## src/rtl/renkon_layer_seq.sv

```systemverilog
// Layer sequencer for the renkon convolution core: walks a host-written descriptor
// table and hands each layer's parameters to the core with a req / ack-low / ack-high handshake.
module renkon_layer_seq #(
  parameter int LAYERS   = 16,
  parameter int LAYERLOG = 4,
  parameter int LWIDTH   = 10,
  parameter int IMGSIZE  = 12,
  parameter int NETSIZE  = 11
) (
  input  logic                clk,
  input  logic                xrst,
  input  logic                cfg_we,
  input  logic [LAYERLOG-1:0] cfg_layer,
  input  logic [2:0]          cfg_field,
  input  logic [15:0]         cfg_data,
  input  logic                start,
  input  logic [LAYERLOG:0]   num_layers,
  input  logic                abort,
  output logic                busy,
  output logic                done,
  output logic                err,
  output logic                aborted,
  output logic [LAYERLOG-1:0] cur_layer,
  output logic                core_req,
  input  logic                core_ack,
  output logic [LWIDTH-1:0]   core_total_out,
  output logic [LWIDTH-1:0]   core_total_in,
  output logic [LWIDTH-1:0]   core_img_size,
  output logic [LWIDTH-1:0]   core_fil_size,
  output logic [IMGSIZE-1:0]  core_input_addr,
  output logic [IMGSIZE-1:0]  core_output_addr,
  output logic [NETSIZE-1:0]  core_net_addr
);

  typedef enum logic [2:0] {
    S_IDLE, S_LOAD, S_CHECK, S_REQ, S_WAIT_LOW, S_WAIT_HIGH, S_DONE
  } state_t;

  localparam logic [LAYERLOG:0] MAX_NUM = LAYERS[LAYERLOG:0];

  state_t state;

  logic [LWIDTH-1:0]  tbl_total_out   [LAYERS];
  logic [LWIDTH-1:0]  tbl_total_in    [LAYERS];
  logic [LWIDTH-1:0]  tbl_img_size    [LAYERS];
  logic [LWIDTH-1:0]  tbl_fil_size    [LAYERS];
  logic [IMGSIZE-1:0] tbl_input_addr  [LAYERS];
  logic [IMGSIZE-1:0] tbl_output_addr [LAYERS];
  logic [NETSIZE-1:0] tbl_net_addr    [LAYERS];

  logic [LAYERLOG:0]  num_lat;
  logic [LAYERLOG:0]  last_idx;
  logic               abort_pend;
  logic               bad_p0;
  logic               start_ok;
  logic               abort_live;
  logic               is_last;
  logic               unused_cfg_hi;

  logic [LWIDTH-1:0]  rd_total_out;
  logic [LWIDTH-1:0]  rd_total_in;
  logic [LWIDTH-1:0]  rd_img_size;
  logic [LWIDTH-1:0]  rd_fil_size;

  // A descriptor the core cannot execute: empty filter, filter larger than
  // the image, or no input/output channels.
  function automatic logic desc_invalid(input logic [LWIDTH-1:0] tout,
                                        input logic [LWIDTH-1:0] tin,
                                        input logic [LWIDTH-1:0] img,
                                        input logic [LWIDTH-1:0] fil);
    return (fil == '0) || (fil > img) || (tin == '0) || (tout == '0);
  endfunction

  assign unused_cfg_hi = ^cfg_data[15:IMGSIZE];

  assign rd_total_out = tbl_total_out[cur_layer];
  assign rd_total_in  = tbl_total_in[cur_layer];
  assign rd_img_size  = tbl_img_size[cur_layer];
  assign rd_fil_size  = tbl_fil_size[cur_layer];

  assign start_ok   = core_ack && (num_layers != '0) && (num_layers <= MAX_NUM);
  assign last_idx   = num_lat - 1'b1;
  assign is_last    = ({1'b0, cur_layer} == last_idx);
  assign abort_live = abort && (state inside {S_LOAD, S_CHECK, S_REQ, S_WAIT_LOW, S_WAIT_HIGH});

  // Host writes land at the edge, so a LOAD in the same cycle still sees the old entry.
  always_ff @(posedge clk) begin
    if (cfg_we) begin
      case (cfg_field)
        3'd0:    tbl_total_out[cfg_layer]   <= cfg_data[LWIDTH-1:0];
        3'd1:    tbl_total_in[cfg_layer]    <= cfg_data[LWIDTH-1:0];
        3'd2:    tbl_img_size[cfg_layer]    <= cfg_data[LWIDTH-1:0];
        3'd3:    tbl_fil_size[cfg_layer]    <= cfg_data[LWIDTH-1:0];
        3'd4:    tbl_input_addr[cfg_layer]  <= cfg_data[IMGSIZE-1:0];
        3'd5:    tbl_output_addr[cfg_layer] <= cfg_data[IMGSIZE-1:0];
        3'd6:    tbl_net_addr[cfg_layer]    <= cfg_data[NETSIZE-1:0];
        default: ;
      endcase
    end
  end

  always_ff @(posedge clk) begin
    if (xrst) begin
      state            <= S_IDLE;
      busy             <= 1'b0;
      done             <= 1'b0;
      err              <= 1'b0;
      aborted          <= 1'b0;
      cur_layer        <= '0;
      core_req         <= 1'b0;
      core_total_out   <= '0;
      core_total_in    <= '0;
      core_img_size    <= '0;
      core_fil_size    <= '0;
      core_input_addr  <= '0;
      core_output_addr <= '0;
      core_net_addr    <= '0;
      num_lat          <= '0;
      abort_pend       <= 1'b0;
      bad_p0           <= 1'b0;
    end else begin
      done     <= 1'b0;
      err      <= 1'b0;
      core_req <= 1'b0;
      if (abort_live) begin
        abort_pend <= 1'b1;
        aborted    <= 1'b1;
      end
      case (state)
        S_IDLE: begin
          if (start) begin
            if (start_ok) begin
              num_lat    <= num_layers;
              cur_layer  <= '0;
              aborted    <= 1'b0;
              abort_pend <= 1'b0;
              busy       <= 1'b1;
              state      <= S_LOAD;
            end else begin
              err <= 1'b1;
            end
          end
        end
        // Validity is evaluated alongside the load so err shows during CHECK.
        S_LOAD: begin
          core_total_out   <= rd_total_out;
          core_total_in    <= rd_total_in;
          core_img_size    <= rd_img_size;
          core_fil_size    <= rd_fil_size;
          core_input_addr  <= tbl_input_addr[cur_layer];
          core_output_addr <= tbl_output_addr[cur_layer];
          core_net_addr    <= tbl_net_addr[cur_layer];
          bad_p0 <= desc_invalid(rd_total_out, rd_total_in, rd_img_size, rd_fil_size);
          if (abort) begin
            done  <= 1'b1;
            state <= S_DONE;
          end else begin
            err   <= desc_invalid(rd_total_out, rd_total_in, rd_img_size, rd_fil_size);
            state <= S_CHECK;
          end
        end
        S_CHECK: begin
          if (abort || bad_p0) begin
            done  <= 1'b1;
            state <= S_DONE;
          end else begin
            core_req <= 1'b1;
            state    <= S_REQ;
          end
        end
        S_REQ: state <= S_WAIT_LOW;
        S_WAIT_LOW: begin
          if (!core_ack) state <= S_WAIT_HIGH;
        end
        // Once the request is out, the layer always runs to ack-high before stopping.
        S_WAIT_HIGH: begin
          if (core_ack) begin
            if (is_last || abort_pend || abort) begin
              done  <= 1'b1;
              state <= S_DONE;
            end else begin
              cur_layer <= cur_layer + 1'b1;
              state     <= S_LOAD;
            end
          end
        end
        S_DONE: begin
          busy  <= 1'b0;
          state <= S_IDLE;
        end
        default: state <= S_IDLE;
      endcase
    end
  end

endmodule

```

## config.mk

```make
export PLATFORM = ihp-sg13g2
export DESIGN_NAME = renkon_layer_seq
export DESIGN_NICKNAME = d
export VERILOG_FILES = /design/src/rtl/renkon_layer_seq.sv
export SDC_FILE = /design/constraint.sdc
export NUM_CORES = 1
export LEC_CHECK = 0
export BUFFER_PORTS_ARGS = -buffer_cell sg13g2_buf_2
export CAP_MARGIN = 0
export CORE_ASPECT_RATIO = 1.2
export CORE_MARGIN = 22
export CORE_UTILIZATION = 54
export CTS_CLUSTER_SIZE = 6
export DETAILED_ROUTE_END_ITERATION = 7
export HOLD_SLACK_MARGIN = 0.03
export PLACE_DENSITY = 0.73
export SLEW_MARGIN = 5
export SYNTH_ARGS = -nofsm -noshare
export SYNTH_HDL_FRONTEND = slang
export SYNTH_SLANG_ARGS = --single-unit
export TNS_END_PERCENT = 5
```

## constraint.sdc

```tcl
create_clock -name clk -period 2.2 [get_ports clk]
set_clock_uncertainty 0.15 [all_clocks]
set_input_delay 0.66 -clock clk [delete_from_list [all_inputs] [get_ports clk]]
set_output_delay 0.66 -clock clk [all_outputs]
set_load 0.01 [all_outputs]
```

## ihp-sg13g2_excerpts/config.mk

```make
# Some lines of ihp-sg13g2/config.mk
# The design's config.mk overrides what is set with ?=.
export DONT_USE_CELLS += \
sg13g2_lgcp_1 \
sg13g2_sighold \
sg13g2_slgcp_1 \
sg13g2_dfrbp_2
export IO_PLACER_V ?= Metal2
export IO_PLACER_H ?= Metal3
export MIN_ROUTING_LAYER    ?= Metal2
export MAX_ROUTING_LAYER    ?= Metal5
```

## ihp-sg13g2_excerpts/tech.lef

```lef
# Some lines of ihp-sg13g2/lef/sg13g2_tech.lef
LAYER Metal1
  TYPE ROUTING ;
  DIRECTION HORIZONTAL ;
  PITCH 0.42 ;
  WIDTH 0.16 ;
END Metal1
LAYER Metal2
  TYPE ROUTING ;
  DIRECTION VERTICAL ;
  PITCH 0.48 ;
  WIDTH 0.20 ;
END Metal2
LAYER Metal3
  TYPE ROUTING ;
  DIRECTION HORIZONTAL ;
  PITCH 0.42 ;
  WIDTH 0.20 ;
END Metal3
LAYER Metal4
  TYPE ROUTING ;
  DIRECTION VERTICAL ;
  PITCH 0.48 ;
  WIDTH 0.20 ;
END Metal4
LAYER Metal5
  TYPE ROUTING ;
  DIRECTION HORIZONTAL ;
  PITCH 0.42 ;
  WIDTH 0.20 ;
END Metal5
# Some lines of ihp-sg13g2/lef/sg13g2_stdcell.lef
SITE CoreSite
  CLASS CORE ;
  SIZE 0.48 BY 3.78 ;
END CoreSite
```

## ihp-sg13g2_excerpts/setRC.tcl

```tcl
# Some lines of ihp-sg13g2/setRC.tcl
# kohm/um and pF/um, for estimates until the routed wires are extracted.
set_layer_rc -layer Metal2 -resistance 2.53519E-03 -capacitance 1.69121E-04
set_layer_rc -layer Metal3 -resistance 1.54329E-03 -capacitance 1.82832E-04
set_layer_rc -layer Metal4 -resistance 6.31424E-04 -capacitance 1.66454E-04
set_layer_rc -layer Metal5 -resistance 6.84051E-04 -capacitance 8.57431E-05
set_wire_rc -signal -resistance 2.07259E-03 -capacitance 1.73072E-04
set_wire_rc -clock -resistance 2.48603E-03 -capacitance 1.44812E-04
```

## ihp-sg13g2_excerpts/cells.lib

```liberty
/* An excerpt, not the whole library; the values are those that the flow read. It holds, for a
   selection of cell families, the type with the most total area after synthesis (run 1). It also
   covers part of the worst setup path after layout (run 1). Some of that path's arcs have their
   delay table, in full. Further tables are examples, with their first few index points only. Other
   cells, attributes and tables are omitted. */
/* ihp-sg13g2/lib/sg13g2_stdcell_typ_1p20V_25C.lib */
library (sg13g2_stdcell_typ_1p20V_25C) {
  delay_model : table_lookup;
  capacitive_load_unit (1,pf);
  leakage_power_unit : "1pW";
  time_unit : "1ns";
  voltage_unit : "1V";
  nom_temperature : 25;
  nom_voltage : 1.2;
  operating_conditions (sg13g2_stdcell_typ_1p20V_25C) {
    process : 1;
    temperature : 25;
    voltage : 1.2;
  }
  lu_table_template (TIMING_DELAY_7x7ds1) {
    variable_1 : input_net_transition;
    variable_2 : total_output_net_capacitance;
  }
  power_lut_template (passive_POWER_7x1ds1) {
    variable_1 : input_transition_time;
  }
  cell (sg13g2_buf_1) {
    area : 7.2576;
    cell_leakage_power : 110.317;
    pin (X) {
      direction : "output";
      function : "A";
    }
    pin (A) {
      direction : "input";
      capacitance : 0.00226339;
      rise_capacitance : 0.00229273;
      fall_capacitance : 0.00223405;
    }
  }
  cell (sg13g2_buf_2) {
    area : 9.072;
    pin (X) {
      direction : "output";
      function : "A";
      timing () {
        related_pin : "A";
        timing_sense : positive_unate;
        timing_type : combinational;
        cell_fall (TIMING_DELAY_7x7ds1) {
          index_1 ("0.0186, 0.0966, 0.174, 0.3294, 0.6408, 1.263, 2.5074");
          index_2 ("0.001, 0.0468, 0.078, 0.1296, 0.216, 0.36, 0.6");
          values ( \
            "0.0610477, 0.122568, 0.157706, 0.215185, 0.311077, 0.470558, 0.736255", \
            "0.0973287, 0.160149, 0.195372, 0.252816, 0.348678, 0.508213, 0.773823", \
            "0.121182, 0.185907, 0.221283, 0.278717, 0.374545, 0.533945, 0.799671", \
            "0.154834, 0.224317, 0.259635, 0.317004, 0.4127, 0.572011, 0.837483", \
            "0.200369, 0.278554, 0.314848, 0.371552, 0.466412, 0.625818, 0.890958", \
            "0.25536, 0.348347, 0.386094, 0.442896, 0.537948, 0.696205, 0.961124", \
            "0.323575, 0.436744, 0.478766, 0.539276, 0.635419, 0.794093, 1.05872" \
          );
        }
      }
    }
    pin (A) {
      direction : "input";
      capacitance : 0.00261926;
      rise_capacitance : 0.002663;
      fall_capacitance : 0.00257552;
    }
  }
  cell (sg13g2_dfrbpq_1) {
    area : 48.9888;
    cell_leakage_power : 510.516;
    pin (Q) {
      direction : "output";
      function : "IQ";
    }
    pin (CLK) {
      direction : "input";
      capacitance : 0.00276968;
      rise_capacitance : 0.00296935;
      fall_capacitance : 0.00253673;
      internal_power () {
        rise_power (passive_POWER_7x1ds1) {
          index_1 ("0.0186, 0.0966, 0.174");
          values ( \
            "0.0110468, 0.0106605, 0.0106869" \
          );
        }
      }
    }
    pin (D) {
      direction : "input";
      capacitance : 0.00141962;
      rise_capacitance : 0.00140953;
      fall_capacitance : 0.00142972;
    }
    pin (RESET_B) {
      direction : "input";
      capacitance : 0.00508666;
      rise_capacitance : 0.00509659;
      fall_capacitance : 0.00507838;
    }
    ff (IQ,IQN) {
      clear : "RESET_B'";
      clocked_on : "CLK";
      next_state : "D";
    }
  }
  cell (sg13g2_mux2_1) {
    area : 18.144;
    cell_leakage_power : 246.339;
    pin (X) {
      direction : "output";
      function : "(!S*A0)+(S*A1)";
    }
    pin (A0) {
      direction : "input";
      capacitance : 0.00278055;
      rise_capacitance : 0.00282301;
      fall_capacitance : 0.00273808;
    }
    pin (A1) {
      direction : "input";
      capacitance : 0.00288461;
      rise_capacitance : 0.0029269;
      fall_capacitance : 0.00284232;
    }
    pin (S) {
      direction : "input";
      capacitance : 0.00505031;
      rise_capacitance : 0.00509659;
      fall_capacitance : 0.00500403;
    }
  }
  cell (sg13g2_nor4_2) {
    area : 21.7728;
    pin (Y) {
      direction : "output";
      function : "!(A+B+C+D)";
      timing () {
        related_pin : "B";
        timing_sense : negative_unate;
        timing_type : combinational;
        cell_rise (TIMING_DELAY_7x7ds1) {
          index_1 ("0.0186, 0.0966, 0.174, 0.3294, 0.6408, 1.263, 2.5074");
          index_2 ("0.001, 0.0468, 0.078, 0.1296, 0.216, 0.36, 0.6");
          values ( \
            "0.106402, 0.381209, 0.565723, 0.870422, 1.38039, 2.23012, 3.64633", \
            "0.131772, 0.407908, 0.592791, 0.898184, 1.40872, 2.25888, 3.6756", \
            "0.148284, 0.429142, 0.614416, 0.91995, 1.43094, 2.28123, 3.69725", \
            "0.171035, 0.469407, 0.655678, 0.961455, 1.47611, 2.32276, 3.73989", \
            "0.198486, 0.541047, 0.735455, 1.04524, 1.55715, 2.40812, 3.82583", \
            "0.229612, 0.652975, 0.869757, 1.19948, 1.724, 2.5772, 3.99471", \
            "0.283305, 0.82364, 1.08197, 1.45514, 2.02385, 2.90841, 4.33699" \
          );
        }
      }
    }
    pin (A) {
      direction : "input";
      capacitance : 0.00575888;
      rise_capacitance : 0.00569235;
      fall_capacitance : 0.0058254;
    }
    pin (B) {
      direction : "input";
      capacitance : 0.00571716;
      rise_capacitance : 0.00569981;
      fall_capacitance : 0.0057345;
    }
    pin (C) {
      direction : "input";
      capacitance : 0.00567206;
      rise_capacitance : 0.00570015;
      fall_capacitance : 0.00564397;
    }
    pin (D) {
      direction : "input";
      capacitance : 0.00553397;
      rise_capacitance : 0.00571868;
      fall_capacitance : 0.00534926;
    }
  }
}
```

# Cells and area after synthesis (run 1), for the excerpt's cell types
# synth_cells_by_type
cell_type,count,total_area_um2
dfrbpq_1,1298,63587.5
mux2_1,1208,21918.0
buf_1,279,2024.9
buf_2,124,1124.9
nor4_2,2,43.5
other types (29),985,19644.9
total,3896,108343.6

# Worst setup path after layout (run 1), arc by arc
# Loads are pin plus wire capacitance. Wire resistance can move a delay away from a plain table lookup.
# layout_path_start
kind,register to register
launch_clock_arrival_ns,0.4244
# layout_path_arcs
cell_type,arc,edge_in_out,input_wire_delay_ns,input_transition_ns,fanout,output_load_pF,cell_delay_ns
dfrbpq_2,CLK -> Q,rise -> rise,0.0000,0.0227,2,0.0235,0.2046
buf_16,A -> X,rise -> rise,0.0003,0.0595,6,0.0891,0.0911
buf_16,A -> X,rise -> rise,0.0051,0.0373,2,0.0344,0.0714
buf_1,A -> X,rise -> rise,0.0005,0.0231,1,0.0120,0.0837
buf_1,A -> X,rise -> rise,0.0002,0.0569,1,0.0117,0.0975
mux4_1,S0 -> X,rise -> fall,0.0001,0.0566,1,0.0160,0.2681
mux4_1,A1 -> X,fall -> fall,0.0004,0.0792,3,0.0323,0.2871
xor2_1,A -> X,fall -> fall,0.0010,0.1242,1,0.0073,0.1411
nor4_2,B -> Y,fall -> rise,0.0001,0.0728,2,0.0105,0.1812
a221oi_1,A1 -> Y,rise -> fall,0.0000,0.1491,1,0.0051,0.1252
buf_2,A -> X,fall -> fall,0.0001,0.0978,2,0.0174,0.1201
nor4_2,B -> Y,fall -> rise,0.0003,0.0404,1,0.0164,0.2060
nor2_1,A -> Y,rise -> fall,0.0004,0.2128,1,0.0022,0.0770
# layout_path_end
arrival_ns,2.3870
required_time_ns,2.3516
slack_ns,-0.0354

==> metrics.yaml, run 1 <==
tightestPinTransition_ps: 364
hpwl_um: 153000
final_util_pct: 68.1
r2r-end: "err"
holdCritStartpoint: "abort_pend"
path_clk_slew_ps: 20
htreeDepth: 5
crit_required_ps: 2350
status: "finished with violations"
path_class: "register to register"
arrival_ps: 2390
setup-violations-final: 2
period_share_pct: 102
grt_overflow_total: 0
die_w_um: 453
peakVddDrop_mv: 8.27
cp-end-kind: "register"
dieArea_um2: 242000
drcViolationCount: 0
wl_per_cell_um: 34.0
wl_um: 201000
multi_input_area_um2: 40700
maxCapViolations: 0
first_pass_iters: 5
numPortBuffers: 113
area_growth_pct: 25.1
hold_path_end: "abort_pend"
coreArea_um2: 199000
cp-start-kind: "register"
p_leak_nw: 5090
powerDensity_nw_per_um2: 479
period_needed_ps: 2240
clock.fmax_mhz: 447
relSlewSlack_pct: 85.5
ff2ff_path_depth: 12
syn_area_um2: 108000
rsz0062_at_grt: "yes"
drive_above_1_share_pct: 12.4
hold_viol_final: 0
drt_iter0_drc: 1321
numClockSinks: 1298
fp.dieH_um: 535
synth_area_leaders: "dfrbpq_1 (59%), mux2_1 (20%), mux4_1 (13%), buf_1 (1.9%), nand2_1 (1.1%)"
ios: 118
grt_pass1_vias: 38400
cts_hold_buf: 0
clock_latency_ps: 440
grt_first_pass_wirelength_um: 299000
synth-main-ff-cell: "dfrbpq_1"
postRouteAntennaNets: 0
hp-class: "register to register"
nWellTaps: 0
ys_types: 34
rrSetupSlack_ps: -40
clockRootBuffer: "buf_16"
yosysSeqAreaShare_pct: 58.7
routabilityCongestion: 0.486
row_count: 129
synth_top_area_share_pct: 58.7
synth_most_common_cell: "dfrbpq_1"
drv_fanout: 1
cts_buffers: 266
grt_max_degree: 17
hold_depth: 2
fin_nets: 5932
regArea_um2: 63600
dp_slack_ps: -435
synth_top_cell_by_area: "dfrbpq_1"
drv_slew: 0
start_util_pct: 54.4
worst-path-max-fanout: 6
grt_usage_pct: 10.6
vias_per_cell: 5.92
violations: "fanout limit, setup timing"
synth-seq-cells: 1298
cts_buffer_depth: 4
yosysWarningCount: 1
synth_common_cells: "dfrbpq_1 (1,298), mux2_1 (1,208), mux4_1 (360)"
avgSynthCellArea_um2: 27.8
cts_tree: "built"
power.total_w: 0.0649
vias: 34900
antenna_found_initial: 4
antenna_cells: 0
synthCells: 3896
timing.final.ws_setup_ps: -35.4
n_fill_cell: 8171
fin_tns_setup_ps: -61.3
repair_timing:
action | CTS | global route
resized for setup | 22 | 15
setup endpoints to repair | 4 | 3
setup buffers | 16 | 11
pin swaps | 14 | 13
hold endpoints to repair | 0 | 0
cells by family (layout without fill, tap and decap cells):
logic type             after synthesis  in the layout  synth area share (%)
other                                1           1298               0.00670
AND/OR/NAND/NOR                    419            419                  3.13
multiplexers                      1568           1568                  32.9
XOR/XNOR                            11             11                 0.147
flip-flops                        1298           1298                  58.7
AO/OA/AOI/OAI                      146            146                  1.31
buffers and inverters              453           1164                  3.82
state kept, by name, summed over array words and instances (netlist names), 11 cells and up, named ones only:
signal	count
tbl_output_addr	192
tbl_input_addr	192
tbl_fil_size	160
tbl_img_size	160
tbl_net_addr	176
core_net_addr	11
core_output_addr	12
tbl_total_out	160
tbl_total_in	160
core_input_addr	12
cell usage in the layout, fill, tap and decap left out, types with 8 or more instances in the layout:
master | netlist | layout
o21ai_1 | 11 | 11
nand2_1 | 158 | 158
buf_4 | 17 | 52
a22oi_1 | 38 | 38
dfrbpq_1 | 1298 | 1297
buf_2 | 124 | 268
nor2b_1 | 23 | 22
buf_8 | 20 | 105
mux2_1 | 1208 | 1208
nand3_1 | 11 | 11
nand2b_1 | 24 | 24
a21oi_1 | 92 | 91
nor2_1 | 127 | 125
buf_1 | 279 | 445
nor3_1 | 9 | 9
inv_1 | 8 | 8
and2_1 | 27 | 22
buf_16 | 5 | 285
tiehi | 1 | 1298
mux4_1 | 360 | 360
stage by stage:
step	hold slack [ps]	instance area, µm²	instances
detailed placement	130	123000	5604
global placement	129	123000	5602
CTS	137	135000	5893
floorplan	114	118000	5193
global route	147	136000	5904
finish	136	136000	5904
routing by layer:
layer	vias up	global-route usage, %	wire [µm]
Metal1	18400	-	-
Metal2	16200	25.4	108000
Metal3	376	17.6	90200
Metal4	6	0.0530	2810
Metal5	-	0	49
power by group:
| part | internal [W] | total [W] | switching, W |
|---|---|---|---|
| Combinational | 0.00194 | 0.00384 | 0.00190 |
| Sequential | 0.0346 | 0.0352 | 0.000667 |
| Clock | 0.0180 | 0.0259 | 0.00786 |
worst max path at each step:
| stage | slack [ps] | cells after the start | to |
|---|---|---|---|
| 2_1_floorplan | 230 | 10 | register |
| 3_3_place_gp | -180 | 10 | err |
| 3_5_place_dp | -430 | 13 | err |
| 4_1_cts | 10 | 9 | err |
| 5_1_grt | -140 | 13 | err |
| 6_report | -40 | 12 | err |
critical path, stage by stage, from the launching register on:
cell and delay (ps):
dfrbpq_2 200, buf_16 90, buf_16 70, buf_1 80
buf_1 100, mux4_1 270, mux4_1 290, xor2_1 140
nor4_2 180, a221oi_1 130, buf_2 120, nor4_2 210
nor2_1 80
layout make-up:
cell class	instances	share of cell area (%)
clock buffers	273	9.14
clock inverters	1	0.00803
tie cells	1298	6.95
repair buffers	882	6.96
flip-flops and latches	1298	46.9
inverters	8	0.0321
multi-input cells	2144	30.0
Power figures use the tool's default switching activity.
==> run 2, diff against run 1 <==
--- a/config.mk
+++ b/config.mk
@@ -13,7 +13,7 @@
 export CTS_CLUSTER_SIZE = 6
 export DETAILED_ROUTE_END_ITERATION = 7
 export HOLD_SLACK_MARGIN = 0.03
-export PLACE_DENSITY = 0.73
+export PLACE_DENSITY = 0.75
 export SLEW_MARGIN = 5
 export SYNTH_ARGS = -nofsm -noshare
 export SYNTH_HDL_FRONTEND = slang
==> constraint.sdc (replaced) <==
create_clock -name clk -period 1.9 [get_ports clk]
set_clock_uncertainty 0.15 [all_clocks]
set_input_delay 0.57 -clock clk [delete_from_list [all_inputs] [get_ports clk]]
set_output_delay 0.57 -clock clk [all_outputs]
set_load 0.01 [all_outputs]
==> run 2 against run 1 <==
The flow still finishes with violations (fanout limit, setup timing). Cell area up 2.2%. First-iteration DRC count up 4.2%. Worst setup slack worse by 540 ps. Total power up 16%. Cell count up 1.4%. Clock power up 15%. Clock-buffer cell count unchanged. Highest routed layer unchanged. Largest cell class unchanged. Critical endpoint is now bad_p0.
==> metrics.yaml, run 2 (same netlist as run 1, synthesis figures left out) <==
grt_pass1_vias: 38900
postRouteAntennaNets: 0
dieArea_um2: 242000
rsz0062_at_grt: "yes"
area_growth_pct: 27.9
wl_um: 203000
antenna_found_initial: 6
final_util_pct: 69.6
relSlewSlack_pct: 72.3
clock_latency_ps: 430
crit_buf_inv: 5
cts_tree: "built"
crit_chain: "buf_16 > buf_16 > buf_2 > mux4_1 > mux4_1 > nor4_2 > buf_2 > nand4_1 > buf_4 > nand4_1 > nor4_2 > nor3_2"
cp_slowest_stage_delay_ps: 560
path_class: "register to register"
drt_iter0_drc: 1376
final_common_cell: "tiehi"
rrSetupSlack_ps: -570
drcViolationCount: 0
setup-violations-final: 4
cts_buffer_depth: 4
hold_ws_ps: 134
nWellTaps: 0
grt_first_pass_wirelength_um: 304000
drive_above_1_share_pct: 13.7
ios: 118
crit_required_ps: 2050
status: "finished with violations"
path_clk_slew_ps: 20
numPortBuffers: 113
power.total_w: 0.0753
reg.largest.list: "tbl_input_addr (192), tbl_output_addr (192), tbl_net_addr (176)"
worst-path-max-fanout: 8
hold_viol_final: 0
vias_per_cell: 5.89
maxCapViolations: 0
htreeDepth: 5
routabilityCongestion: 0.486
hp-class: "register to register"
clock.fmax_mhz: 404
arrival_ps: 2630
cp_slowest_cell: "nand4_1"
r2r-end: "bad_p0"
layout_common_cells: "tiehi (1,298), dfrbpq_1 (1,295), mux2_1 (1,208), buf_1 (437), mux4_1 (360)"
critPathTopFamily: "simple AND/OR/NAND/NOR gates"
cp-end-kind: "register"
antenna_cells: 0
fp.dieH_um: 535
hold_depth: 2
coreArea_um2: 199000
ff2ff_path_depth: 12
n_fill_cell: 7921
row_count: 129
grt_usage_pct: 10.8
timing.final.ws_setup_ps: -575
vias: 35300
peakVddDrop_mv: 11.8
fin_nets: 6016
drv_slew: 0
cts_buffers: 266
fin_tns_setup_ps: -1160
clockRootBuffer: "buf_16"
hpwl_um: 155000
powerDensity_nw_per_um2: 543
period_needed_ps: 2470
violations: "fanout limit, setup timing"
p_leak_nw: 5000
period_share_pct: 130
grt_overflow_total: 0
holdCritStartpoint: "abort_pend"
first_pass_iters: 5
wl_per_cell_um: 34.0
die_w_um: 453
cp-start-kind: "register"
hold_path_end: "abort_pend"
tightestPinTransition_ps: 695
start_util_pct: 54.4
grt_max_degree: 17
drv_fanout: 1
numClockSinks: 1298
run 2: cell types whose count changed in the layout (fill, tap and decap cells not counted), moves of 8 or more:
cell | previous run | this run
buf_1 | 445 | 437
buf_16 | 285 | 320
buf_2 | 268 | 255
buf_4 | 52 | 60
buf_8 | 105 | 167
run 2: worst register-to-register path: stages, from the launching register on:
cell and delay [ps]:
dfrbpq_2 210, buf_16 100, buf_16 90, buf_2 100, mux4_1 230, mux4_1 240, nor4_2 130, buf_2 120
nand4_1 560, buf_4 220, nand4_1 90, nor4_2 60, nor3_2 60
run 2: per-layer routing:
layer   part of all wire [%]  wire, µm  track usage [%]  vias to the layer above
Metal5                 0.019        38                0                        -
Metal4                   1.3      2690           0.0974                        8
Metal3                    44     89800             17.6                      375
Metal2                    55    111000             26.2                    16300
Metal1                     -         -                -                    18600
run 2: stage by stage:
step / instances / cell area, µm² / setup slack, ps
2_1_floorplan: 5193 / 118000 / 18.2
3_5_place_dp: 5705 / 126000 / -693
3_3_place_gp: 5702 / 126000 / -774
4_1_cts: 5983 / 138000 / -500
5_1_grt: 5988 / 139000 / -607
6_report: 5988 / 139000 / -575
run 2: report_power, final:
part	switching [W]	internal [W]
clock network	0.00908	0.0208
logic	0.00219	0.00234
registers	0.000793	0.0400
run 2: worst max-delay path by stage:
stage | start | to | slack (ps) | cells past startpoint
2_1_floorplan | num_layers[0] | register | 20 | 10
3_3_place_gp | register | bad_p0 | -770 | 11
3_5_place_dp | register | bad_p0 | -690 | 13
4_1_cts | register | err | -500 | 12
5_1_grt | register | bad_p0 | -610 | 12
6_report | register | bad_p0 | -570 | 12
run 2: layout make-up:
class | instances | area [µm²] | share of cell area (%)
flip-flops and latches | 1298 | 63600 | 45.9
multi-input cells | 2144 | 40700 | 29.4
repair buffers | 966 | 12400 | 8.97
clock buffers | 273 | 12400 | 8.94
tie cells | 1298 | 9420 | 6.80
inverters | 8 | 43.5 | 0.0314
clock inverters | 1 | 10.9 | 0.00786
run 2: what timing repair did:
item / CTS / global route
pin swaps: 7 / 7
setup endpoints to repair: 8 / 15
setup buffers: 4 / 5
gates resized for setup: 20 / 17
hold buffers: 0 / 0
==> run 3, diff against run 2 <==
--- a/config.mk
+++ b/config.mk
@@ -9,11 +9,11 @@
 export CAP_MARGIN = 0
 export CORE_ASPECT_RATIO = 1.2
 export CORE_MARGIN = 22
-export CORE_UTILIZATION = 54
+export CORE_UTILIZATION = 46
 export CTS_CLUSTER_SIZE = 6
 export DETAILED_ROUTE_END_ITERATION = 7
 export HOLD_SLACK_MARGIN = 0.03
-export PLACE_DENSITY = 0.75
+export PLACE_DENSITY = 0.66
 export SLEW_MARGIN = 5
 export SYNTH_ARGS = -nofsm -noshare
 export SYNTH_HDL_FRONTEND = slang
==> run 3 against run 2 <==
The flow still finishes with violations (fanout limit, setup timing). Via count fell by 1.3%. Die area rose by 16%. Worst setup slack improved by 81 ps. Sequential power barely moved. Global-route usage fell by 1.4 points. Highest routed layer unchanged.
==> metrics.yaml, run 3 (same netlist as run 1, synthesis figures left out) <==
status: "finished with violations"
violations: "fanout limit, setup timing"
grt_first_pass_wirelength_um: 305000
numPortBuffers: 113
period_needed_ps: 2390
drt_iter0_drc: 1346
cp-start-kind: "register"
setup-violations-final: 2
ios: 118
fin_nets: 6054
fp.dieH_um: 576
die_w_um: 487
reg.largest.list: "tbl_input_addr (192), tbl_output_addr (192), tbl_net_addr (176)"
power.total_w: 0.0753
clockRootBuffer: "buf_16"
routabilityCongestion: 0.492
htreeDepth: 5
wl_per_cell_um: 34.0
r2r-end: "bad_p0"
vias: 34800
peakVddDrop_mv: 32.5
drv_fanout: 2
timing.final.ws_setup_ps: -494
rsz0062_at_grt: "yes"
wl_um: 205000
final_common_cell: "tiehi"
antenna_found_initial: 2
cp-end-kind: "register"
n_fill_cell: 10800
cts_hold_buf: 0
numClockSinks: 1298
hold_path_end: "core_net_addr[1]"
drv_slew: 0
cts_tree: "built"
path_class: "register to register"
maxCapViolations: 0
rrSetupSlack_ps: -490
layout_common_cells: "tiehi (1,298), dfrbpq_1 (1,296), mux2_1 (1,208), buf_1 (422), mux4_1 (360)"
crit_required_ps: 2060
clock_latency_ps: 440
p_leak_nw: 7140
ff2ff_path_depth: 13
multi_input_area_um2: 40700
start_util_pct: 46.3
dp_slack_ps: -957
tightestPinTransition_ps: 533
grt_usage_pct: 9.39
path_clk_slew_ps: 20
coreArea_um2: 234000
area_growth_pct: 28.2
hold_depth: 2
row_count: 140
postRouteAntennaNets: 0
nWellTaps: 0
drive_above_1_share_pct: 14.4
cts_buffers: 266
dieArea_um2: 280000
cts_buffer_depth: 4
vias_per_cell: 5.78
grt_max_degree: 17
holdCritStartpoint: "core_net_addr[1]"
hold_viol_final: 0
powerDensity_nw_per_um2: 542
period_share_pct: 126
first_pass_iters: 5
clock.fmax_mhz: 418
drcViolationCount: 0
regArea_um2: 63600
worst-path-max-fanout: 8
hp-class: "register to register"
arrival_ps: 2560
relSlewSlack_pct: 78.7
grt_overflow_total: 0
hpwl_um: 157000
grt_pass1_vias: 38900
run 3: changes by cell type in the layout (fill, tap and decap cells not counted), sizes merged:
cell / delta
antennanp: +1
buf: +38
run 3: where the power goes:
| group | internal (W) | switching (W) |
|---|---|---|
| Combinational | 0.00237 | 0.00217 |
| Sequential | 0.0400 | 0.000771 |
| Clock | 0.0208 | 0.00913 |
run 3: worst max path at each step:
stage | startpoint | to | slack (ps) | cells after the start
final | register | bad_p0 | -490 | 13
after global placement | register | bad_p0 | -590 | 11
after floorplan | num_layers[0] | register | 20 | 10
after detailed placement | register | bad_p0 | -960 | 13
after global routing | register | bad_p0 | -560 | 13
after CTS | register | err | -450 | 12
run 3: cell type report:
cell class | count | share of cell area [%]
Antenna cell | 1 | 0.00392
Clock buffer | 273 | 8.92
Clock inverter | 1 | 0.00784
Inverter | 8 | 0.0314
Multi-Input combinational cell | 2144 | 29.3
Sequential cell | 1298 | 45.8
Tie cell | 1298 | 6.78
Timing Repair Buffer | 1004 | 9.19
run 3: timing repair:
action                     in CTS  in global routing
setup endpoints to repair       8                  6
hold endpoints to repair        0                  0
pin swaps                       9                  1
setup buffers                   4                  1
gates resized for setup        13                  2
run 3: worst max-delay path, cell delays in order, from the launching register on:
cell,delay [ps]
dfrbpq_2,220
buf_16,100
buf_16,80
buf_16,70
buf_16,70
buf_8,70
mux4_1,230
mux4_1,260
nor4_2,130
nand4_1,470
buf_4,190
nand4_1,90
nor4_2,60
nor3_2,70
run 3: through the flow:
step | setup TNS [ps] | area [µm²] | hold slack [ps] | std cells | util [%]
floorplan | 0 | 118000 | 114 | 5193 | -
global route | -1110 | 139000 | 115 | 6026 | 59.3
detailed placement | -19480 | 126000 | 139 | 5747 | 53.9
CTS | -906 | 139000 | 107 | 6025 | 59.3
global placement | -17640 | 126000 | 130 | 5741 | 53.9
finish | -980 | 139000 | 141 | 6027 | 59.3
run 3: layer usage:
layer	vias up	wire length (µm)	GRT usage [%]
Metal5	-	3	0
Metal4	2	2000	0.0238
Metal3	268	93400	15.7
Metal2	15900	109000	22.5
Metal1	18700	-	-
